$ cat src/rtl/cotm32_priv_pkg.sv
// cotm32_priv_pkg: machine-mode privilege types and constants shared by the
// trap sequencing logic.
// Contents:
//   priv_mode_t        current privilege level
//   trap_cause_t       mcause layout (interrupt flag + code)
//   trap_ctrl_state_t  trap_ctrl FSM states
//   trap_kind_t        kind of event latched by trap_ctrl
//   IRQ_CODE_*         machine interrupt cause codes
//   *_BIT              mstatus / mie / mip bit positions
package cotm32_priv_pkg;

    typedef enum logic [1:0] {
        PRIV_U = 2'b00,
        PRIV_S = 2'b01,
        PRIV_M = 2'b11
    } priv_mode_t;

    typedef struct packed {
        logic        interrupt;
        logic [30:0] code;
    } trap_cause_t;

    typedef enum logic [1:0] {
        IDLE     = 2'd0,
        DRAIN    = 2'd1,
        COMMIT   = 2'd2,
        REDIRECT = 2'd3
    } trap_ctrl_state_t;

    typedef enum logic [1:0] {
        EXC  = 2'd0,
        IRQ  = 2'd1,
        MRET = 2'd2
    } trap_kind_t;

    localparam logic [3:0] IRQ_CODE_MEI = 4'd11;
    localparam logic [3:0] IRQ_CODE_MSI = 4'd3;
    localparam logic [3:0] IRQ_CODE_MTI = 4'd7;

    // mie/mip enable and pending bits share positions
    localparam int MEI_BIT         = 11;
    localparam int MSI_BIT         = 3;
    localparam int MTI_BIT         = 7;
    localparam int MSTATUS_MIE_BIT = 3;

endpackage

$ cat src/rtl/trap_irq_prio.sv
// trap_irq_prio: combinational machine-interrupt arbiter.
// Ports:
//   i_mstatus, i_mie, i_mip  live CSR values
//   i_priv_mode              current privilege level
//   o_irq_pend               an enabled interrupt is pending and globally allowed
//   o_irq_code               code of the highest-priority pending interrupt
// Priority: MEI > MSI > MTI.
module trap_irq_prio
    import cotm32_priv_pkg::*;
#(
    parameter int XLEN = 32
) (
    input  logic [XLEN-1:0] i_mstatus,
    input  logic [XLEN-1:0] i_mie,
    input  logic [XLEN-1:0] i_mip,
    input  priv_mode_t      i_priv_mode,
    output logic            o_irq_pend,
    output logic [3:0]      o_irq_code
);

    logic [XLEN-1:0] pending;
    logic            global_en;
    logic            unused_bits;

    assign unused_bits = ^{i_mstatus, i_mie, i_mip};

    always_comb begin
        pending   = i_mie & i_mip;
        // Below M-mode, machine interrupts are taken regardless of mstatus.MIE
        global_en = i_mstatus[MSTATUS_MIE_BIT] || (2'(i_priv_mode) < 2'(PRIV_M));

        o_irq_code = 4'd0;
        if (pending[MEI_BIT])      o_irq_code = IRQ_CODE_MEI;
        else if (pending[MSI_BIT]) o_irq_code = IRQ_CODE_MSI;
        else if (pending[MTI_BIT]) o_irq_code = IRQ_CODE_MTI;

        o_irq_pend = global_en && (pending[MEI_BIT] || pending[MSI_BIT] || pending[MTI_BIT]);
    end

endmodule

$ cat src/rtl/trap_ctrl.sv
// trap_ctrl: sequences M-mode trap entry and MRET around csr_file.
// Latches one event in IDLE (exception > MRET > interrupt), flushes, waits for
// the pipeline to drain (bounded by DRAIN_MAX), pulses the csr_file strobe,
// then presents a single fetch redirect until accepted.
// Ports:
//   i_clk, i_rst_n                 clock, async active-low reset
//   i_exc_valid/cause/tval/pc      synchronous exception from execute
//   i_mret                         MRET retiring
//   i_irq_pc                       mepc value for interrupts
//   i_priv_mode                    current privilege level
//   i_mstatus/mie/mip/mtvec/mepc   live csr_file values
//   i_pipe_drained                 no older instruction in flight
//   i_redirect_ready               fetch accepts redirect
//   o_flush                        1-cycle kill of younger instructions
//   o_stall                        front-end hold while sequencing
//   o_trap_req / o_trap_mret       csr_file strobes
//   o_trap_cause/tval/pc           csr_file operands for o_trap_req
//   o_redirect_valid/pc            fetch redirect
//   o_drain_timeout                sticky: drain bound expired
// Build option: define TRAP_CTRL_VECTORED_EN to honour mtvec vectored mode
// for interrupts; otherwise every trap targets the mtvec base.
module trap_ctrl
    import cotm32_priv_pkg::*;
#(
    parameter int XLEN      = 32,
    parameter int DRAIN_MAX = 15
) (
    input  logic            i_clk,
    input  logic            i_rst_n,
    input  logic            i_exc_valid,
    input  logic [XLEN-1:0] i_exc_cause,
    input  logic [XLEN-1:0] i_exc_tval,
    input  logic [XLEN-1:0] i_exc_pc,
    input  logic            i_mret,
    input  logic [XLEN-1:0] i_irq_pc,
    input  priv_mode_t      i_priv_mode,
    input  logic [XLEN-1:0] i_mstatus,
    input  logic [XLEN-1:0] i_mie,
    input  logic [XLEN-1:0] i_mip,
    input  logic [XLEN-1:0] i_mtvec,
    input  logic [XLEN-1:0] i_mepc,
    input  logic            i_pipe_drained,
    input  logic            i_redirect_ready,
    output logic            o_flush,
    output logic            o_stall,
    output logic            o_trap_req,
    output logic            o_trap_mret,
    output logic [XLEN-1:0] o_trap_cause,
    output logic [XLEN-1:0] o_trap_tval,
    output logic [XLEN-1:0] o_trap_pc,
    output logic            o_redirect_valid,
    output logic [XLEN-1:0] o_redirect_pc,
    output logic            o_drain_timeout
);

    localparam logic [7:0] DRAIN_LAST = 8'(DRAIN_MAX - 1);

    trap_ctrl_state_t state, state_next;
    trap_kind_t       kind;
    logic [XLEN-1:0]  cause, tval, pc, redirect_pc, target, base;
    logic [7:0]       drain_cnt;
    logic             drain_last, flush, timeout, event_any;
    logic             irq_pend;
    logic [3:0]       irq_code;
    logic [XLEN-1:0]  irq_cause;

    trap_irq_prio #(.XLEN(XLEN)) u_prio (
        .i_mstatus   (i_mstatus),
        .i_mie       (i_mie),
        .i_mip       (i_mip),
        .i_priv_mode (i_priv_mode),
        .o_irq_pend  (irq_pend),
        .o_irq_code  (irq_code)
    );

    assign irq_cause  = {1'b1, {(XLEN-5){1'b0}}, irq_code};
    assign event_any  = i_exc_valid || i_mret || irq_pend;
    // Counter holds the number of DRAIN cycles already spent, so this is the
    // DRAIN_MAX-th cycle
    assign drain_last = (drain_cnt == DRAIN_LAST);

    // Redirect target, evaluated with mtvec/mepc as seen in COMMIT
    assign base = {i_mtvec[XLEN-1:2], 2'b00};
`ifdef TRAP_CTRL_VECTORED_EN
    always_comb begin
        if (kind == MRET)
            target = i_mepc;
        else if (kind == IRQ && i_mtvec[1:0] == 2'b01)
            target = base + {cause[XLEN-3:0], 2'b00};
        else
            target = base;
    end
`else
    logic unused_bits;
    assign unused_bits = ^i_mtvec[1:0];
    assign target = (kind == MRET) ? i_mepc : base;
`endif

    always_ff @(posedge i_clk or negedge i_rst_n) begin
        if (!i_rst_n) state <= IDLE;
        else          state <= state_next;
    end

    always_comb begin
        state_next = state;
        case (state)
            IDLE:     if (event_any) state_next = DRAIN;
            DRAIN:    if (i_pipe_drained || drain_last) state_next = COMMIT;
            COMMIT:   state_next = REDIRECT;
            REDIRECT: if (i_redirect_ready) state_next = IDLE;
            default:  state_next = IDLE;
        endcase
    end

    always_comb begin
        o_stall          = (state != IDLE);
        o_trap_req       = (state == COMMIT) && (kind != MRET);
        o_trap_mret      = (state == COMMIT) && (kind == MRET);
        o_redirect_valid = (state == REDIRECT);
        o_flush          = flush;
        o_trap_cause     = cause;
        o_trap_tval      = tval;
        o_trap_pc        = pc;
        o_redirect_pc    = redirect_pc;
        o_drain_timeout  = timeout;
    end

    always_ff @(posedge i_clk or negedge i_rst_n) begin
        if (!i_rst_n) begin
            kind        <= EXC;
            cause       <= '0;
            tval        <= '0;
            pc          <= '0;
            redirect_pc <= '0;
            drain_cnt   <= '0;
            flush       <= 1'b0;
            timeout     <= 1'b0;
        end else begin
            flush <= 1'b0;
            case (state)
                IDLE: begin
                    drain_cnt <= '0;
                    flush     <= event_any;
                    if (i_exc_valid) begin
                        kind  <= EXC;
                        cause <= i_exc_cause;
                        tval  <= i_exc_tval;
                        pc    <= i_exc_pc;
                    end else if (i_mret) begin
                        kind  <= MRET;
                        cause <= '0;
                        tval  <= '0;
                        pc    <= '0;
                    end else if (irq_pend) begin
                        kind  <= IRQ;
                        cause <= irq_cause;
                        tval  <= '0;
                        pc    <= i_irq_pc;
                    end
                end
                DRAIN: begin
                    drain_cnt <= drain_cnt + 8'd1;
                    if (!i_pipe_drained && drain_last) timeout <= 1'b1;
                end
                COMMIT:   redirect_pc <= target;
                default:  ;
            endcase
        end
    end

endmodule

$ cat config.mk
export PLATFORM = asap7
export DESIGN_NAME = trap_ctrl
export DESIGN_NICKNAME = d
export VERILOG_FILES = /design/src/rtl/cotm32_priv_pkg.sv /design/src/rtl/trap_irq_prio.sv /design/src/rtl/trap_ctrl.sv
export SDC_FILE = /design/constraint.sdc
export NUM_CORES = 1
export LEC_CHECK = 0
export BUFFER_PORTS_ARGS = -buffer_cell BUFx2_ASAP7_75t_R
export CAP_MARGIN = 20
export CORE_MARGIN = 1
export CORE_UTILIZATION = 47
export CORNER = TC
export DETAILED_ROUTE_END_ITERATION = 8
export GPL_ROUTABILITY_DRIVEN = 1
export PLACE_DENSITY = 0.83
export SLEW_MARGIN = 40
export SYNTH_ARGS = -nofsm -noshare
export SYNTH_HDL_FRONTEND = slang
export SYNTH_SLANG_ARGS = --single-unit
$ cat constraint.sdc
# times in ps, capacitances in fF
create_clock -name i_clk -period 300 [get_ports i_clk]
set_input_delay 15 -clock i_clk [delete_from_list [all_inputs] [get_ports i_clk]]
set_output_delay 15 -clock i_clk [all_outputs]
set_load 10 [all_outputs]
==> run metrics, run 1 <==
Async SR Flop Fraction 100%; clock buffer depth 2; Placed Cells incl. Taps 1205; worst-path cell chain AND2x4, BUFx12f, INVx3, BUFx4, AO221x1, BUFx2, OA22x2, BUFx2; Yosys top cell area share 54.3%; Final setup violation count 0; post-route ant nets 0; Die W 16.5 um; CTS tree done; final worst slack 8.34 ps; max-slew violations 0; cts bufs inserted 17; Seq/Total Area, Yosys between 50% and 60%; kind of cell adding the most delay to the critical path buffers and inverters; CP startpoint kind flop; WS Path Type reg -> reg; worst hold path type in -> async; DRT Pass-1 Iters 5; Final period util 97.2%; clk_skew 4.94 ps; Max Used Layer M6; Final TNS setup 0 ps; Final Hold Fails 0; fin cells 1697; top_reg_cell synth DFFASRHQNx1; largest cells by area after synthesis DFFASRHQNx1, AO32x1, INVx1; nets@finish 1874; RD Place Congestion 0.579; Worst Tran Pin Value around 160 ps; Critical path buffers and inverters 5; global-route wire length before repair 5010 um; M3 WL 1990 um; Post-Synthesis Cells 656; Post-DP HPWL 2100 um; total power 4.23 mW; Mean Syn Cell Area between 0.15 and 0.2 um^2; Max Cap Viol 0; Via density 6.96; synthesis warning total 1; Die Y 16.5 um; mapped cell area 99.1 um^2; biggest area consumer among synthesized cells DFFASRHQNx1; Fmax 3.43 GHz; RR Startpoint state[1]; M4 WL 837 um; vias 11800; Max IR drop VDD 9.49 mV; largest net degree at the start of global routing 48; Netlist cell types 33; critical path's largest stage delay 68 ps; slowest cell on the critical path DFFASRHQNx1; CTS root buffer BUFx4; #FFs+latches synth about 140; crit end category flop; initial cell density of the core 47.8%; GRT Util Overall between 10% and 20%; PortBufs 338; clock sinks 142; drt drc 0; Pwr Density 24700 nW/um^2; grt ovf 0; M2 WL 994 um; share of layout cells above drive strength 1 between 50% and 60%; Leak Pwr 127 nW; minimum clock period slightly below 300 ps; CP arrival 357 ps; Worst Reg2Reg Path Length in Cells 8; vias in the first global route about 9600; count leader, synth INVx1; htree depth 4; crit-path max FO 27; final core occ 82.8%; flop-to-flop setup slack around 8.3 ps; top cells by count, synth INVx1, DFFASRHQNx1, AO21x1; fillcell total 689; Worst EP required 366 ps; Worst slew margin 51.0%; DRT Wirelength 4100 um; Area Overhead vs Synth 73.0%; Die Area 273 um^2; I/O pin count 430; status complete, no violations; DR WL/cell 2.42 um; Antenna diodes 0; most used cell, CP BUFx2; Clock transition at path regs 16 ps; pre-CTS WS around 16 ps; Core Area approximately 210 um^2; Rows 53; reg2reg end o_trap_pc[2]; Clock Latency Late Sink 85 ps; initial drt markers 369
==> report_power, final <==
group	switching, mW	internal, mW	total (mW)
registers	0.103	0.895	0.997
clock network	0.257	0.283	0.539
logic	1.68	1.01	2.70
==> worst reg2reg max path, stage by stage, from the launching register on <==
cell and delay [ps]:
DFFASRHQNx1 68, AND2x4 32, BUFx12f 25, INVx3 14, BUFx4 40, AO221x1 34, BUFx2 19, OA22x2 22
BUFx2 20
==> per-layer routing <==
layer,global-route usage [%],vias up
M7,0,-
M1,-,4007
M4,8.79,276
M2,29.7,5911
M5,5.08,16
M3,29.6,1603
M6,0,0
==> state kept, by name, indices dropped and copies added, names as in the netlist <==
name / flops
o_redirect_pc: 32
o_trap_cause: 32
o_trap_pc: 32
o_trap_tval: 32
drain_cnt: 8
kind: 2
state: 2
o_drain_timeout: 1
o_flush: 1
==> worst max path at each step <==
stage          depth (start not counted)             to   startpoint  slack (ps)
2_1_floorplan                          7  o_trap_pc[27]     state[1]          21
3_3_place_gp                           6  o_trap_pc[27]  i_exc_valid          19
3_5_place_dp                           6  o_trap_pc[28]  i_exc_valid          16
4_1_cts                                5        o_stall     state[1]           2
5_1_grt                                5     o_trap_req     state[1]        -0.2
6_report                               8   o_trap_pc[2]     state[1]           8
==> area by class of cell <==
cell class | instances | area [um^2] | area share (%)
Tie cell | 142 | 6.21 | 3.62
Multi-Input combinational cell | 310 | 34.4 | 20.1
Sequential cell | 142 | 53.8 | 31.4
Inverter | 145 | 6.46 | 3.77
Clock inverter | 13 | 1.90 | 1.11
Clock buffer | 19 | 3.75 | 2.19
Timing Repair Buffer | 820 | 61.8 | 36.0
Tap cell | 106 | 3.09 | 1.80
==> placed cells by master (no fill, tap or decap), types with 5 or more instances in the layout <==
| cell type | count |
|---|---|
| OA21x2 | 36 |
| BUFx10 | 18 |
| AO21x1 | 68 |
| INVx3 | 6 |
| OA22x2 | 32 |
| AO32x1 | 62 |
| TIEHIx1 | 142 |
| AND3x1 | 33 |
| INVx5 | 5 |
| BUFx2 | 788 |
| AO221x1 | 32 |
| INVx1 | 142 |
| BUFx3 | 16 |
| BUFx6f | 7 |
| DFFASRHQNx1 | 142 |
==> through the flow <==
| step | area, um^2 | hold slack (ps) |
|---|---|---|
| 3_5_place_dp | 131 | 38.7 |
| 4_1_cts | 156 | -27.8 |
| 6_report | 171 | 1.34 |
| 3_3_place_gp | 130 | 38.9 |
| 5_1_grt | 171 | -0.346 |
| 2_1_floorplan | 105 | -6.16 |
==> repair_timing <==
action                                  CTS  global route
endpoints found under the hold margin   179            66
setup buffers                             1             3
endpoints found under the setup margin    3            53
hold buffers                            249           206
gates resized for setup                  20            13
pin swaps                                 1             2
cloned                                    1             0
==> cell families after synthesis <==
logic type | Yosys count | synth area share (%)
AO/OA/AOI/OAI | 245 | 28.5
XOR/XNOR | 2 | 0.324
buffers and inverters | 203 | 11.0
flip-flops | 142 | 54.3
other | 1 | 0.0442
AND/OR/NAND/NOR | 63 | 5.77
Note: power is estimated with default switching activity, not from simulation.
==> run 2, diff against run 1 <==
- ABC_AREA: unset -> 1
- ABC_CLOCK_PERIOD_IN_PS: unset -> 300
- CORE_ASPECT_RATIO: unset -> 1.75
- CORE_UTILIZATION: 47 -> 49
==> run 2 against run 1 <==
  * Highest routed layer is now M7
  * Critical path type unchanged
  * First-iteration DRC count is 24% lower
  * Critical endpoint is now o_trap_pc[5]
  * Worst setup slack worse by 18 ps
  * Total power is 5.5% lower
  * Final cell count is 20% higher
  * The flow now finishes with violations (negative setup slack)
  * Sequential power is 6.9% lower
  * Die area is 13% higher
  * Largest cell class unchanged
==> run metrics, run 2 <==
clock sinks 142 (unchanged); PortBufs 338 (unchanged); Die W 13.7 um (-17%); biggest area consumer among synthesized cells DFFASRHQNx1; GRT Util Overall 14.2% (-0.66 points); Antenna diodes 0 (unchanged); Post-Synthesis Cells 887 (+35%); top cells by count, synth NAND2x1, INVx1, DFFASRHQNx1; share of layout cells above drive strength 1 52.3% (-6.8 points); switching power 2.04 mW (-0.19%); count leader, synth NAND2x1; sw frac 50.9% (+2.7 points); CP startpoint kind flop; Worst Tran Pin Value 167 ps (+9.86 ps); commonest cells after routing, fill and taps aside BUFx2, NAND2x1, INVx1; pre-CTS WS 14.0 ps (-2.42 ps); initial cell density of the core 49.9% (+2.1 points); worst-path cell chain BUFx6f, AND2x4, INVx4, AOI21x1, BUFx3, BUFx16f, NAND2x1, BUFx2, NAND2x1, BUFx2; RR Startpoint state[1]; RSZ-0062 raised after global routing true; Die Y 22.5 um (+36%); Leak Pwr 149 nW (+17%); Reg power frac 23.2% (-0.4 points); CTS tree done; max-slew violations 0 (unchanged); worst hold path type in -> async; Async SR Flop Fraction 100% (unchanged); top_reg_cell synth DFFASRHQNx1; critical path's largest stage delay 60 ps (-8 ps); Worst Reg2Reg Path Length in Cells 10 (+2); clk_skew 5.45 ps (+0.515 ps); Final period util 103% (+5.9 points); cts bufs inserted 17 (unchanged); htree depth 4 (unchanged); Worst EP required 366 ps (about the same); Netlist cell types 30 (-9.1%); Seq/Total Area, Yosys 45.7% (-8.7 points); crit-path max FO 28 (+3.7%); RD Place Congestion 0.576 (-0.45%); DRT Pass-1 Iters 4 (-1); post-route ant nets 0 (unchanged); nets@finish 2164 (+15%); grt ovf 0 (unchanged); Rows 75 (+42%); clock buffer depth 2 (unchanged); Clock Latency Late Sink 85 ps (about the same); Post-DP HPWL 2170 um (+3.2%); final worst slack -9.25 ps (-17.6 ps); initial drt markers 281 (-24%); commonest non-fill, non-tap cell in the layout BUFx2; clock network power share 13.7% (+1.0 points); combinational power share 63.1% (-0.6 points); Worst slew margin 47.9% (-3.1 points); CTS root buffer BUFx4; kind of cell adding the most delay to the critical path buffers and inverters; Pwr Density 20400 nW/um^2 (-17%); drt drc 0 (unchanged); CP arrival 376 ps (+18 ps); DR WL/cell 2.20 um (-9.0%); flop-to-flop setup slack -9 ps (-18 ps); Die Area 309 um^2 (+13%); mapped cell area 118 um^2 (+19%); minimum clock period 309 ps (+17.6 ps); Area Overhead vs Synth 66.0%; global-route wire length before repair 5580 um (+11%); Max IR drop VDD 5.74 mV (-40%); largest net degree at the start of global routing 57 (+19%); reg2reg end o_trap_pc[5]; DRT Wirelength 4470 um (+8.9%); Int Pwr 1.96 mW (-10%); Yosys top cell area share 45.7% (-8.7 points); Core Area 236 um^2 (+14%); slowest cell on the critical path DFFASRHQNx1; status finished with violations; I/O pin count 430 (unchanged); Mean Syn Cell Area 0.133 um^2 (-12%); vias 12900 (+8.8%); total power 4.00 mW (-5.5%); Final setup violation count 3 (+3); synthesis warning total 1 (unchanged); Via density 6.33 (-9.1%); crit end category flop; Max Cap Viol 0 (unchanged); #FFs+latches synth 142 (unchanged); Clock transition at path regs 17 ps (about the same); Critical path buffers and inverters 6 (+1); largest cells by area after synthesis DFFASRHQNx1, NAND2x1, OAI21x1; Fmax 3.23 GHz (-5.7%); failing checks negative setup slack; vias in the first global route 10900 (+13%); WS Path Type reg -> reg; Final Hold Fails 0 (unchanged)
[run 2: kinds of logic (layout without fill, tap and decap cells)]
kind of cell	Yosys count	after routing	share of synthesized area, %
AND/OR/NAND/NOR	321	321	24.1
other	1	142	0.0371
XOR/XNOR	1	1	0.136
flip-flops	142	142	45.7
buffers and inverters	206	1059	9.73
AO/OA/AOI/OAI	216	216	20.4
[run 2: tightest hold or removal path, cell delays in order]
cell	delay (ps)
BUFx2	13
BUFx2	15
BUFx2	15
BUFx4	27
BUFx6f	30
[run 2: timing repair]
item / 4_1_cts / 5_1_grt
gates resized for setup: 20 / 9
gates cloned: 1 / 2
hold endpoints to repair: 181 / 66
setup buffers: 9 / 4
hold buffers: 308 / 197
pin swaps: 1 / 1
setup endpoints to repair: 3 / 5
[run 2: final cells by class]
| cell class | count | area [um^2] |
|---|---|---|
| clock buffers | 22 | 4.23 |
| multi-input cells | 538 | 52.6 |
| inverters | 151 | 6.71 |
| tie cells | 142 | 6.21 |
| repair buffers | 876 | 66.9 |
| flip-flops and latches | 142 | 53.8 |
| well taps | 150 | 4.37 |
| fillers | 809 | 40.4 |
| clock inverters | 10 | 0.933 |
[run 2: routing by layer]
metal  wire length (um)  track usage (%)  share of wire [%]  vias up
M1                    -                -                  -     4556
M2                 1180             27.9                 26     6625
M3                 2300             29.9                 51     1427
M4                  721             6.20                 16      238
M5                  265             5.43                5.9        4
M6                    4                0              0.089        2
M7                    1                0              0.022        -
[run 2: power groups by stage]
stage,registers [mW],logic (mW),clock network (mW)
floorplan,0.912,1.70,0
global placement,0.923,2.05,0
detailed placement,0.929,2.06,0
CTS,0.911,2.29,0.548
global route,0.935,2.58,0.567
finish,0.928,2.52,0.550
[run 2: worst max path at each step]
| stage | from | to | slack (ps) | depth (start not counted) |
|---|---|---|---|---|
| detailed placement | state[1] | o_trap_tval[9] | 14 | 6 |
| global route | state[1] | o_trap_pc[5] | -12 | 10 |
| floorplan | state[0] | o_redirect_pc[22] | 35 | 6 |
| global placement | state[1] | o_trap_tval[2] | 17 | 6 |
| finish | state[1] | o_trap_pc[5] | -9 | 10 |
| CTS | state[1] | o_stall | 2 | 5 |
[run 2: through the flow]
step | instances | utilization, % | area [um^2] | hold slack [ps] | setup TNS (ps)
floorplan | 1028 | - | 124 | -6.16 | 0
global placement | 1476 | 63.7 | 151 | 37.7 | 0
detailed placement | 1478 | 64.0 | 151 | 38.0 | 0
CTS | 1828 | 76.3 | 180 | -36.2 | 0
global route | 2031 | 82.9 | 196 | -2.41 | -59.0
finish | 2031 | 82.9 | 196 | 1.25 | -9.91
==> run 3, diff against run 2 <==
- ABC_CLOCK_PERIOD_IN_PS: 300 -> 402
- CORE_UTILIZATION: 49 -> 53
- PLACE_DENSITY: 0.83 -> 0.88
- clock period: 300 -> 402 ps (I/O delays scaled with it)
==> run 3 against run 2 <==
  * Global-route usage grew 1.8 points
  * The run now ends clean
  * Worst setup slack better by 20 ps
  * Largest cell class unchanged
  * Critical endpoint is now o_stall
  * Die area down 6.7%
==> run metrics, run 3 (synthesized netlist as in run 2, its figures left out) <==
Area Overhead vs Synth 57.4%; clk_skew 5.19 ps (-0.261 ps); Die W 13.3 um (-3.3%); Rows 72 (-4.0%); clock sinks 142 (unchanged); Final TNS setup 0 ps (+9.91 ps); Antenna diodes 0 (unchanged); area of the multi-input gates 52.6 um^2 (-0.11%); Max Cap Viol 0 (unchanged); dpl cell area 150 um^2 (-0.61%); commonest cells after routing, fill and taps aside BUFx2, NAND2x1, INVx1; vias in the first global route 10900 (+0.43%); RD Place Congestion 0.555 (-3.7%); Clock transition at path regs 16 ps (about the same); crit-path max FO 25 (-11%); Leak Pwr 135 nW (-9.3%); initial cell density of the core 54.0% (+4.1 points); Max IR drop VDD 10.3 mV (+80%); Final setup violation count 0 (-3); RSZ-0062 raised after global routing false; Die Y 21.7 um (-3.5%); DR WL/cell 2.26 um (+2.6%); Post-DP HPWL 2160 um (-0.59%); Worst slew margin 35.6% (-12 points); drt drc 0 (unchanged); commonest non-fill, non-tap cell in the layout BUFx2; Core Area 218 um^2 (-7.6%); I/O pin count 430 (unchanged); Pwr Density 15400 nW/um^2 (-25%); vias 12300 (-4.0%); final core occ 85.0% (+2.1 points); cts bufs inserted 17 (unchanged); Final Instance Area 186 um^2 (-5.2%); CP startpoint kind flop; DRT Pass-1 Iters 4 (unchanged); htree depth 4 (unchanged); fin cells 1915 (-5.7%); CTS root buffer BUFx4; PortBufs 338 (unchanged); grt ovf 0 (unchanged); CTS tree done; WS Path Type reg -> out; GRT Util Overall 15.9% (+1.8 points); minimum clock period just under 400 ps; FF/Latch Area 53.8 um^2 (unchanged); nets@finish 2054 (-5.1%); global-route wire length before repair 5810 um (+4.2%); crit end category output port; Worst Tran Pin Value 206 ps (+39.2 ps); post-route ant nets 0 (unchanged); Worst EP required 382 ps (+15 ps); share of layout cells above drive strength 1 49.2% (-3.1 points); worst hold path type in -> reg; fillcell total 713 (-12%); CP arrival 371 ps (-5 ps); DRT Wirelength 4330 um (-3.2%); status complete, no violations; Placed Cells incl. Taps 1469 (-0.61%); Final period util 97.2%; Clock Latency Late Sink 86 ps (+2 ps); Die Area 288 um^2 (-6.7%); Final Hold Fails 0 (unchanged); clock buffer depth 2 (unchanged); Fmax 2.56 GHz; Via density 6.44 (+1.8%); initial drt markers 209 (-26%); largest net degree at the start of global routing 71 (+25%); max-slew violations 0 (unchanged); total power 2.86 mW (-29%)
[run 3: what timing repair did]
| item | CTS | global route |
|---|---|---|
| setup buffers | 0 | 0 |
| hold buffers | 304 | 110 |
| endpoints found under the hold margin | 194 | 48 |
[run 3: path summary, 6_finish.rpt]
kind                                      from               to  slack (ps)  cells past startpoint
max in group asynchronous              i_rst_n  o_trap_cause[3]         343                      5
worst min register to register         kind[1]          kind[1]          59                      1
worst min-delay path            i_exc_cause[0]  o_trap_cause[0]           6                      7
worst max register to register        state[1]    o_trap_pc[31]          41                      7
min in group asynchronous              i_rst_n    o_trap_pc[17]          12                      5
worst max-delay path                  state[1]          o_stall          11                      4
[run 3: worst max-delay path, cell delays in order, from the launching register on]
cell and delay [ps]:
DFFASRHQNx1 96, AND2x4 44, INVx4 19, BUFx3 61
BUFx2 56
[run 3: metrics by stage]
step           setup WS (ps)  hold WS (ps)
2_1_floorplan            137         -1.06
3_3_place_gp            81.6          42.7
3_5_place_dp            80.6          42.6
4_1_cts                 19.8         -33.7
5_1_grt                0.215         0.313
6_report                11.2          6.29
[run 3: per-layer routing]
layer	vias to the layer above	track usage, %	share of wire [%]	wire length [um]
M1	4336	-	-	-
M2	6340	30.4	25	1100
M3	1416	32.8	51	2190
M4	248	8.45	18	764
M5	0	6.77	6.2	267
M6	0	0	0	0
M7	-	0	0	0
[run 3: layout make-up]
class	count	area share, %
repair buffers	766	30.7
flip-flops and latches	142	29.0
multi-input cells	538	28.3
inverters	151	3.61
tie cells	142	3.35
well taps	144	2.26
clock buffers	21	2.24
clock inverters	11	0.519
[run 3: power breakdown]
group	switching (mW)	total [mW]	internal, mW
logic	1.22	1.75	0.531
registers	0.0901	0.698	0.608
clock network	0.183	0.410	0.226
